==> config.mk <==
export PLATFORM = asap7
export DESIGN_NAME = reg_file16
export DESIGN_NICKNAME = d
export VERILOG_FILES = /design/src/rtl/reg_file16.sv
export SDC_FILE = /design/constraint.sdc
export NUM_CORES = 1
export LEC_CHECK = 0
export ABC_AREA = 1
export BUFFER_PORTS_ARGS = -buffer_cell BUFx2_ASAP7_75t_R
export CORE_ASPECT_RATIO = 0.7
export CORE_MARGIN = 1
export CORE_UTILIZATION = 35
export CORNER = WC
export DETAILED_ROUTE_END_ITERATION = 7
export SLEW_MARGIN = 10
export SYNTH_ARGS = -nofsm -noshare
export SYNTH_HDL_FRONTEND = slang
export SYNTH_SLANG_ARGS = --single-unit
==> constraint.sdc <==
# times in ps, capacitances in fF
create_clock -name CLK -period 1510 [get_ports CLK]
set_clock_uncertainty 10 [all_clocks]
set_input_delay 75.5 -clock CLK [delete_from_list [all_inputs] [get_ports CLK]]
set_output_delay 75.5 -clock CLK [all_outputs]
set_load 0.5 [all_outputs]
==> src/rtl/reg_file16.sv <==
// 16 x 16-bit register file: one write port, two registered read ports, r0 hardwired to zero.
// Define REGFILE_BYPASS_EN for write-first reads on a same-edge collision (read-first otherwise).
module reg_file16 #(
  parameter int WIDTH  = 16,
  parameter int ADDR_W = 4
) (
  input  logic              CLK,
  input  logic              RST,
  input  logic              WE,
  input  logic [ADDR_W-1:0] WA,
  input  logic [WIDTH-1:0]  WD,
  input  logic [ADDR_W-1:0] RA1,
  input  logic [ADDR_W-1:0] RA2,
  input  logic              HOLD,
  output logic [WIDTH-1:0]  RD1,
  output logic [WIDTH-1:0]  RD2
);

  localparam int DEPTH = 2 ** ADDR_W;

  logic [WIDTH-1:0] regs [DEPTH];
  logic             write_ok;
  logic [WIDTH-1:0] rd1_next;
  logic [WIDTH-1:0] rd2_next;

  assign write_ok = WE && (WA != '0);

  // Stored value at an address, with r0 forced to zero regardless of array contents.
  function automatic logic [WIDTH-1:0] stored(input logic [ADDR_W-1:0] addr);
    return (addr == '0) ? '0 : regs[addr];
  endfunction

`ifdef REGFILE_BYPASS_EN
  assign rd1_next = (write_ok && (RA1 == WA)) ? WD : stored(RA1);
  assign rd2_next = (write_ok && (RA2 == WA)) ? WD : stored(RA2);
`else
  assign rd1_next = stored(RA1);
  assign rd2_next = stored(RA2);
`endif

  always_ff @(posedge CLK or posedge RST) begin
    if (RST) begin
      for (int i = 0; i < DEPTH; i++) begin
        regs[i] <= '0;
      end
      RD1 <= '0;
      RD2 <= '0;
    end else begin
      if (write_ok) begin
        regs[WA] <= WD;
      end
      // Stall freezes only the read outputs; the write port keeps running.
      if (!HOLD) begin
        RD1 <= rd1_next;
        RD2 <= rd2_next;
      end
    end
  end

endmodule
==> metrics.md, run 1 <==
| Metric | Value |
|---|---|
| Run status | `finished, final reports clean` |
| Grt ovf | `0` |
| Die height | `24.7 microns` |
| Share of post-route cells with drive strength above 1 | `16.3%` |
| Final Setup Violations | `0` |
| Die area | `852 sq um` |
| Combinational Power Share | `31.6%` |
| Syn Std Cell Area | `258 sq um` |
| Power Internal | `347 uW` |
| FMAX | `1710 MHz` |
| Syn Inst Count | `1,932` |
| Clock transition at the registers of the reported paths | `25 ps` |
| Placed inst area | `271 sq um` |
| Insertion delay to the later sink of the worst-skew pair | `126 ps` |
| H-tree depth | `1` |
| Starting DRT DRC Count | `412` |
| CP Data Required Time | `1607 ps` |
| LEAKAGE | `2.26 uW` |
| Final setup TNS | `0 ps` |
| IO Port Bufs | `63` |
| Core region area | `726 sq um` |
| Routed wire length | `7250 microns` |
| Cts bufs inserted | `17` |
| Flop pwr share | `44.1%` |
| Cts repair resizes | `0` |
| Gpl congestion | `0.593` |
| Worst Hold Class | `input port to flip-flop` |
| Ant. Diodes | `0` |
| Crit path launch type | `input port` |
| Adder-cell area share of the yosys netlist | `0%` |
| First-pass iteration count of the detailed router | `4` |
| Total track usage | `10.0%` |
| Switching Fraction | `34.9%` |
| CTS tree | `done` |
| Synth cell types | `26` |
| Post-CTS Setup Bufs | `0` |
| CP arrival | `682 ps` |
| Post-DRT Antenna Nets | `0` |
| Hpwl dp | `4630 microns` |
| Starting density of the core | `35.6%` |
| Final hold violation count | `0` |
| Final min period | `585 ps` |
| CTS max path bufs | `3` |
| Compound-gate portion of the synthesized area | `27.5%` |
| Die Width | `34.5 microns` |
| Xor/xnor share of the synthesized area | `0%` |
| Psw | `187 uW` |
| Clock sink total | `272` |
| Vias in the first global route | `16,000` |
| CP Capture Type | `flip-flop` |
| Vias | `18,900` |
| Clock Power Share | `24.3%` |
| Max IR drop VDD | `1650 uV` |
| Kind of critical path | `input port to flip-flop` |
| Max-cap viol count | `0` |
| Syn_area_per_cell | `0.134 sq um` |
| Finished Cell Area | `278 sq um` |
| Final nets | `2,194` |
| WL per Instance | `3.05 microns` |
| Max Slew Vio Count | `0` |
| Largest family of logic cells by synthesized area | `compound AO/OA/AOI/OAI gates` |
| #FFs+latches synth | `272` |
| Fillers | `3,492` |
| Simple-gate share of the synthesized area | `24.8%` |
| Site Rows | `83` |
| Ports | `64` |
| RSZ-0062 raised after global routing | `false` |
| Drc violations | `0` |
| Area delta synth->final | `7.47%` |
| Power per cell area | `1930 nW/um^2` |
| Worst slew pin tran | `273 ps` |
| Pin count of the biggest net entering global routing | `81` |
| Slew HR | `14.5%` |
| Sequential area share after synthesis | `39.9%` |
| Ys Warns | `1` |
| Root Driver | `BUFx8` |
| CP Max Fanout | `64` |
| Global-route wire length before repair | `10,500 microns` |
| Via/cell ratio | `7.95` |
| Period utilization | `38.7%` |
| Hold WS | `4.45 ps` |
power groups by stage:
stage / Clock [uW] / Combinational [uW] / Sequential [uW]
after floorplan: 0 / 148 / 236
after global placement: 0 / 167 / 239
after detailed placement: 0 / 169 / 239
after CTS: 131 / 169 / 236
after global routing: 136 / 179 / 239
final: 130 / 170 / 237
logic make-up (layout without fill, tap and decap cells):
kind of cell / count (synthesis) / in the layout
simple gates: 662 / 662
buf+inv: 313 / 282
compound gates: 684 / 684
flops: 272 / 272
other cells: 1 / 272
per-layer routing:
layer  wire [microns]  vias up  global-route usage [%]
M1                  -     6498                       -
M2               3030    10900                    27.6
M3               3100     1434                    17.7
M4               1030       75                    3.38
M5                 92        2                   0.839
M6                  0        0                       0
M7                  0        -                       0
worst paths after layout:
check	endpoint	from	cells past startpoint	slack, ps
setup / recovery	RD1[4]$_DFFE_PP0N_	RA1[0]	8	925
hold / removal	regs[109]$_DFFE_PP0P_	WD[13]	2	4
setup reg to reg	RD2[0]$_DFFE_PP0N_	regs[208]$_DFFE_PP0P_	7	1158
hold reg to reg	RD2[0]$_DFFE_PP0N_	RD2[0]$_DFFE_PP0N_	3	89
max in group asynchronous	RD2[2]$_DFFE_PP0N_	RST	5	1120
min in group asynchronous	regs[124]$_DFFE_PP0P_	RST	3	7
synthesized netlist by cell type:
| cell | count | share of area, % |
|---|---|---|
| BUFx6f | 8 | 0.45 |
| AND2x2 | 67 | 2.3 |
| BUFx3 | 50 | 1.7 |
| AO21x1 | 236 | 8.0 |
| NOR2x1 | 297 | 10 |
| AND5x2 | 4 | 0.45 |
| AND3x2 | 1 | 0.040 |
| AND3x4 | 8 | 0.63 |
| NAND2x1 | 169 | 5.7 |
| OR3x2 | 3 | 0.12 |
| AND3x1 | 1 | 0.034 |
| INVx3 | 3 | 0.085 |
| NOR2x2 | 1 | 0.056 |
| BUFx5 | 1 | 0.045 |
| NAND3x1 | 57 | 3.5 |
| DFFASRHQNx1 | 272 | 40 |
| BUFx4 | 1 | 0.040 |
| BUFx2 | 89 | 2.5 |
| TIEHIx1 | 1 | 0.017 |
| INVx2 | 6 | 0.14 |
| AOI21x1 | 113 | 5.1 |
| OR3x1 | 54 | 1.8 |
| OA21x2 | 129 | 5.1 |
| BUFx4f | 8 | 0.36 |
| INVx1 | 147 | 2.5 |
| OAI21x1 | 206 | 9.3 |
cells in the final DEF, fill, tap and decap left out:
cell / n
NOR2x1: 297
DFFASRHQNx1: 272
TIEHIx1: 272
AO21x1: 236
OAI21x1: 206
NAND2x1: 169
INVx1: 142
OA21x2: 129
AOI21x1: 113
BUFx2: 85
AND2x2: 67
NAND3x1: 57
OR3x1: 54
BUFx16f: 14
INVx3: 8
AND3x4: 8
INVx2: 7
BUFx8: 7
BUFx3: 6
AND5x2: 4
BUFx5: 4
OR3x2: 3
INVx4: 3
BUFx6f: 3
BUFx10: 2
AND3x2: 1
AND3x1: 1
NOR2x2: 1
CKINVDCx10: 1
registers in the layout, summed over array words and instances (netlist names):
| signal | cells |
|---|---|
| RD1 | 16 |
| regs | 240 |
| RD2 | 16 |
through the flow:
stage	worst slack, ps	total power (uW)	util [%]	instances
2_1_floorplan	101	384	-	2203
3_3_place_gp	860	406	37.3	2349
3_5_place_dp	849	407	37.3	2349
4_1_cts	978	537	38.2	2380
5_1_grt	923	555	38.2	2380
6_report	925	537	38.2	2380
layout make-up:
class	instances	area, sq um	share of cell area, %
clock buffer	24	6.20	2.23
clock inverter	5	0.642	0.231
inverter	156	7.17	2.58
multi-input combinational	1346	135	48.6
sequential	272	103	37.1
tap	208	6.07	2.18
tie	272	11.9	4.29
timing repair buffer	97	7.55	2.72
critical path, cell delays in order:
cell and delay (ps):
BUFx6f 51, NAND2x1 181, BUFx2 155, NOR2x1 53, OAI21x1 30, NAND2x1 21
AOI21x1 23, OAI21x1 17
timing repair:
item | in CTS | in global routing
hold endpoints to repair | 47 | 0
hold buffers | 2 | 0
setup endpoints to repair | 0 | 0
(Power assumes the default switching activity.)
==> run 2: changes to the inputs <==
==> constraint.sdc (replaced) <==
# times in ps, capacitances in fF
create_clock -name CLK -period 560 [get_ports CLK]
set_clock_uncertainty 10 [all_clocks]
set_input_delay 28 -clock CLK [delete_from_list [all_inputs] [get_ports CLK]]
set_output_delay 28 -clock CLK [all_outputs]
set_load 0.5 [all_outputs]
==> metrics.md, run 2 (synthesis results as in run 1) <==
| Metric | Value |
|---|---|
| Max reg flops | `240` |
| Crit path launch type | `input port` |
| CP Max Fanout | `27` |
| Max IR drop VDD | `3790 uV` |
| M2 wire length | `3030 microns` |
| R2r worst-path depth | `7` |
| Final Setup Violations | `0` |
| Kind of critical path | `input port to flip-flop` |
| Switching Fraction | `34.7%` |
| Starting DRT DRC Count | `364` |
| Final min period | `355 ps` |
| Top reg by flops | `regs` |
| H-tree depth | `1` |
| Clock Power Share | `24.1%` |
| CP arrival | `433 ps` |
| Pwr Total | `1450 uW` |
| Worst slew pin tran | `252 ps` |
| Routed wire length | `7240 microns` |
| First-pass iteration count of the detailed router | `5` |
| Period utilization | `63.4%` |
| Hpwl dp | `4670 microns` |
| Drc violations | `0` |
| Core region area | `726 sq um` |
| Ports | `64` |
| Worst Hold Class | `input port to asynchronous set/reset pin` |
| Most frequent cells in the layout | `NOR2x1, DFFASRHQNx1, TIEHIx1` |
| Flop pwr share | `44.0%` |
| WL per Instance | `2.96 microns` |
| Ant. Diodes | `0` |
| Commonest non-fill, non-tap cell in the layout | `NOR2x1` |
| Die area | `852 sq um` |
| Clock sink total | `272` |
| CP Data Required Time | `638 ps` |
| Combinational Power Share | `31.9%` |
| Gpl congestion | `0.577` |
| Cts bufs inserted | `17` |
| FMAX | `2820 MHz` |
| Run status | `finished, final reports clean` |
| Slew HR | `21.2%` |
| Die height | `24.7 microns` |
| Via/cell ratio | `7.83` |
| Fillers | `3,566` |
| Power per cell area | `5110 nW/um^2` |
| LEAKAGE | `2.37 uW` |
| Final nets | `2,259` |
| Post-CTS Setup Bufs | `0` |
| Final hold violation count | `0` |
| IO Port Bufs | `63` |
| WL M3 | `3060 microns` |
| Pin count of the biggest net entering global routing | `66` |
| Grt ovf | `0` |
| Max-cap viol count | `0` |
| Hold Buf Count CTS | `47` |
| Power Internal | `943 uW` |
| Starting density of the core | `35.6%` |
| Site Rows | `83` |
| Global-route wire length before repair | `10,500 microns` |
| Psw | `501 uW` |
| Insertion delay to the later sink of the worst-skew pair | `126 ps` |
| Routed wl M4 | `1050 microns` |
| Final setup TNS | `0 ps` |
| Total track usage | `10.1%` |
| Vias | `19,100` |
| CP Capture Type | `flip-flop` |
| Post-DRT Antenna Nets | `0` |
| Vias in the first global route | `16,100` |
| Clock transition at the registers of the reported paths | `26 ps` |
| CTS tree | `done` |
| Reg2Reg Launch Point | `regs[158]$_DFFE_PP0P_` |
| Max Slew Vio Count | `0` |
| Share of post-route cells with drive strength above 1 | `18.6%` |
| RSZ-0062 raised after global routing | `false` |
| CTS max path bufs | `3` |
| Top flop regs | `regs x240, RD1 x16, RD2 x16` |
| Area delta synth->final | `9.67%` |
| Root Driver | `BUFx8` |
| Worst Setup SP | `RA2[0]` |
| Die Width | `34.5 microns` |
==> run 2: changes by cell type in the layout (fill, tap and decap cells not counted), sizes merged <==
cell	previous run	this run
INV	160	157
BUF	121	187
==> run 2: worst max-delay path, stage by stage <==
cell,delay [ps]
BUFx2,25
BUFx6f,44
INVx3,82
BUFx6f,73
NAND2x1,21
AO21x1,39
NAND3x1,26
AOI21x1,20
OAI21x1,24
BUFx2,30
==> run 2: layout make-up <==
cell class | instances | area [sq um] | area share, %
repair buffers | 162 | 13.2 | 4.66
well taps | 208 | 6.07 | 2.14
inverters | 156 | 7.26 | 2.56
multi-input cells | 1346 | 135 | 47.6
clock buffers | 25 | 6.33 | 2.23
flip-flops and latches | 272 | 103 | 36.4
clock inverters | 2 | 0.452 | 0.160
tie cells | 272 | 11.9 | 4.20
==> run 2: through the flow <==
| step | utilization [%] | hold WS (ps) | instances | worst slack, ps | area, sq um |
|---|---|---|---|---|---|
| 6_report | 39.0 | 6.28 | 2443 | 205 | 283 |
| 5_1_grt | 39.0 | 1.60 | 2443 | 194 | 283 |
| 4_1_cts | 39.0 | 0.469 | 2443 | 205 | 283 |
| 3_5_place_dp | 37.6 | 52.6 | 2369 | 122 | 273 |
| 3_3_place_gp | 37.6 | 52.4 | 2369 | 122 | 273 |
| 2_1_floorplan | - | 28.6 | 2203 | 98.6 | 270 |
==> run 2: power groups by stage <==
stage | combinational, uW | sequential, uW | clock, uW
after global placement | 449 | 642 | 0
after detailed placement | 454 | 642 | 0
final | 462 | 636 | 349
after CTS | 460 | 636 | 353
after global routing | 487 | 643 | 367
after floorplan | 395 | 631 | 0
==> run 2: path summary, 6_finish.rpt <==
check                           slack [ps]                     to
worst max-delay path                   205    RD2[15]$_DFFE_PP0N_
worst min-delay path                     6     RD2[9]$_DFFE_PP0N_
worst max register to register         219    RD2[14]$_DFFE_PP0N_
worst min register to register          89     RD1[3]$_DFFE_PP0N_
max in group asynchronous              418  regs[131]$_DFFE_PP0P_
min in group CLK                         7     RD1[0]$_DFFE_PP0N_
==> run 2: routing by layer <==
| layer | part of all wire (%) | vias to the layer above | GRT usage (%) |
|---|---|---|---|
| M3 | 42 | 1391 | 17.4 |
| M2 | 42 | 11000 | 28.3 |
| M5 | 1.2 | 2 | 0.820 |
| M4 | 15 | 67 | 3.07 |
| M6 | 0.014 | 0 | 0 |
| M1 | - | 6626 | - |
| M7 | 0 | - | 0 |
==> run 3: changes to the inputs <==
==> constraint.sdc (replaced) <==
# times in ps, capacitances in fF
create_clock -name CLK -period 340 [get_ports CLK]
set_clock_uncertainty 10 [all_clocks]
set_input_delay 17 -clock CLK [delete_from_list [all_inputs] [get_ports CLK]]
set_output_delay 17 -clock CLK [all_outputs]
set_load 0.5 [all_outputs]
==> metrics.md, run 3 (synthesis results as in run 1) <==
| Metric | Value |
|---|---|
| Run status | `finished, final reports clean` |
| Hpwl dp | `5270 microns` |
| Max reg flops | `240` |
| Period utilization | `96.8%` |
| Drc violations | `0` |
| Cells after DPL | `2,473` |
| CP Data Required Time | `428 ps` |
| M2 wire length | `3030 microns` |
| CTS tree | `done` |
| Pin count of the biggest net entering global routing | `80` |
| Max Slew Vio Count | `0` |
| WL M3 | `3110 microns` |
| Max-cap viol count | `0` |
| RSZ-0062 raised after global routing | `false` |
| Most frequent cells in the layout | `NOR2x1, DFFASRHQNx1, TIEHIx1` |
| Core region area | `726 sq um` |
| Grt ovf | `0` |
| Post-DRT Antenna Nets | `0` |
| H-tree depth | `1` |
| CP Capture Type | `flip-flop` |
| Root Driver | `BUFx8` |
| Starting DRT DRC Count | `424` |
| Pwr Total | `2400 uW` |
| Site Rows | `83` |
| Worst slew pin tran | `239 ps` |
| Die height | `24.7 microns` |
| Final hold violation count | `0` |
| Final nets | `2,379` |
| Final Non-Filler Cells | `2,564` |
| Cts bufs inserted | `16` |
| IO Port Bufs | `63` |
| Routed wire length | `7240 microns` |
| Power per cell area | `8110 nW/um^2` |
| Ports | `64` |
| CP arrival | `417 ps` |
| Reg2Reg Launch Point | `regs[207]$_DFFE_PP0P_` |
| Ant. Diodes | `0` |
| Post-Route Utilization | `40.8%` |
| Starting density of the core | `35.6%` |
| Area delta synth->final | `14.7%` |
| Routed wl M4 | `1000 microns` |
| Top flop regs | `regs x240, RD1 x16, RD2 x16` |
| Vias | `19,800` |
| Via/cell ratio | `7.71` |
| Commonest non-fill, non-tap cell in the layout | `NOR2x1` |
| Max IR drop VDD | `6200 uV` |
| Kind of critical path | `flip-flop to flip-flop` |
| Total track usage | `10.1%` |
| Top reg by flops | `regs` |
| Worst Setup SP | `regs[207]$_DFFE_PP0P_` |
| WL per Instance | `2.82 microns` |
| Global-route wire length before repair | `10,600 microns` |
| Slew HR | `25.4%` |
| Final min period | `329 ps` |
| LEAKAGE | `2.67 uW` |
| Gpl congestion | `0.595` |
| First-pass iteration count of the detailed router | `4` |
| Die Width | `34.5 microns` |
| Die area | `852 sq um` |
| FMAX | `3040 MHz` |
| Share of post-route cells with drive strength above 1 | `22.8%` |
| CTS max path bufs | `3` |
| Insertion delay to the later sink of the worst-skew pair | `123 ps` |
| Clock transition at the registers of the reported paths | `26 ps` |
| Vias in the first global route | `16,800` |
| Clock sink total | `272` |
| Worst Hold Class | `input port to asynchronous set/reset pin` |
| Fillers | `3,539` |
| Crit path launch type | `flip-flop` |
| Final Setup Violations | `0` |
| CP Max Fanout | `2` |
[run 3: cell types whose count changed in the layout (fill, tap and decap cells not counted)]
cell	before	now
INVx3	4	7
BUFx10	4	2
BUFx3	14	29
INVx2	6	8
BUFx6f	10	67
INVx1	143	141
BUFx2	131	176
CKINVDCx10	1	0
INVx5	1	0
BUFx8	6	8
BUFx5	8	11
[run 3: critical path, stage by stage (launching register included)]
cell and delay, ps:
DFFASRHQNx1 93, BUFx2 41, AO21x1 33, AO21x1 36, AOI21x1 20, NAND2x1 20
OAI21x1 19, BUFx2 29
[run 3: per-layer routing]
metal / track usage [%] / vias up / part of all wire, %
M1: - / 6867 / -
M2: 28.1 / 11300 / 42
M3: 17.9 / 1507 / 43
M4: 2.78 / 79 / 14
M5: 0.979 / 2 / 1.5
M6: 0 / 0 / 0
M7: 0 / - / 0
[run 3: worst paths after layout]
path,end,slack (ps),cells after the start
worst max-delay path,RD2[15]$_DFFE_PP0N_,11,7
worst min-delay path,regs[168]$_DFFE_PP0P_,4,5
worst max register to register,RD2[15]$_DFFE_PP0N_,11,7
worst min register to register,RD2[9]$_DFFE_PP0N_,90,3
max in group asynchronous,regs[137]$_DFFE_PP0P_,198,5
min in group CLK,regs[189]$_DFFE_PP0P_,4,4
[run 3: layout make-up]
type | instances | area, sq um | area share (%)
well taps | 208 | 6.07 | 2.05
tie cells | 272 | 11.9 | 4.02
clock inverters | 3 | 0.219 | 0.0738
clock buffers | 24 | 6.20 | 2.09
inverters | 156 | 7.29 | 2.46
repair buffers | 283 | 26.5 | 8.95
flip-flops and latches | 272 | 103 | 34.8
multi-input cells | 1346 | 135 | 45.6
[run 3: where the power goes]
group	total (uW)	leakage [uW]	internal, uW	switching, uW
combinational	798	1.86	381	415
sequential	1040	0.677	890	153
clock	562	0.135	299	263
[run 3: what timing repair did]
item | in CTS | in global routing
hold buffers | 60 | 1
setup buffers | 0 | 3
setup endpoints to repair | 0 | 4
endpoints found under the hold margin | 341 | 2
[run 3: stage by stage]
| stage | setup WS (ps) | TNS (ps) | hold WS (ps) | cell area, sq um |
|---|---|---|---|---|
| final | 10.8 | 0 | 3.71 | 296 |
| after global routing | 0.510 | 0 | 0.447 | 296 |
| after CTS | 3.77 | 0 | 0.251 | 296 |
| after detailed placement | -1.74 | -5.42 | 52.5 | 285 |
| after global placement | 1.04 | 0 | 53.6 | 285 |
| after floorplan | 1.72 | 0 | 17.6 | 270 |
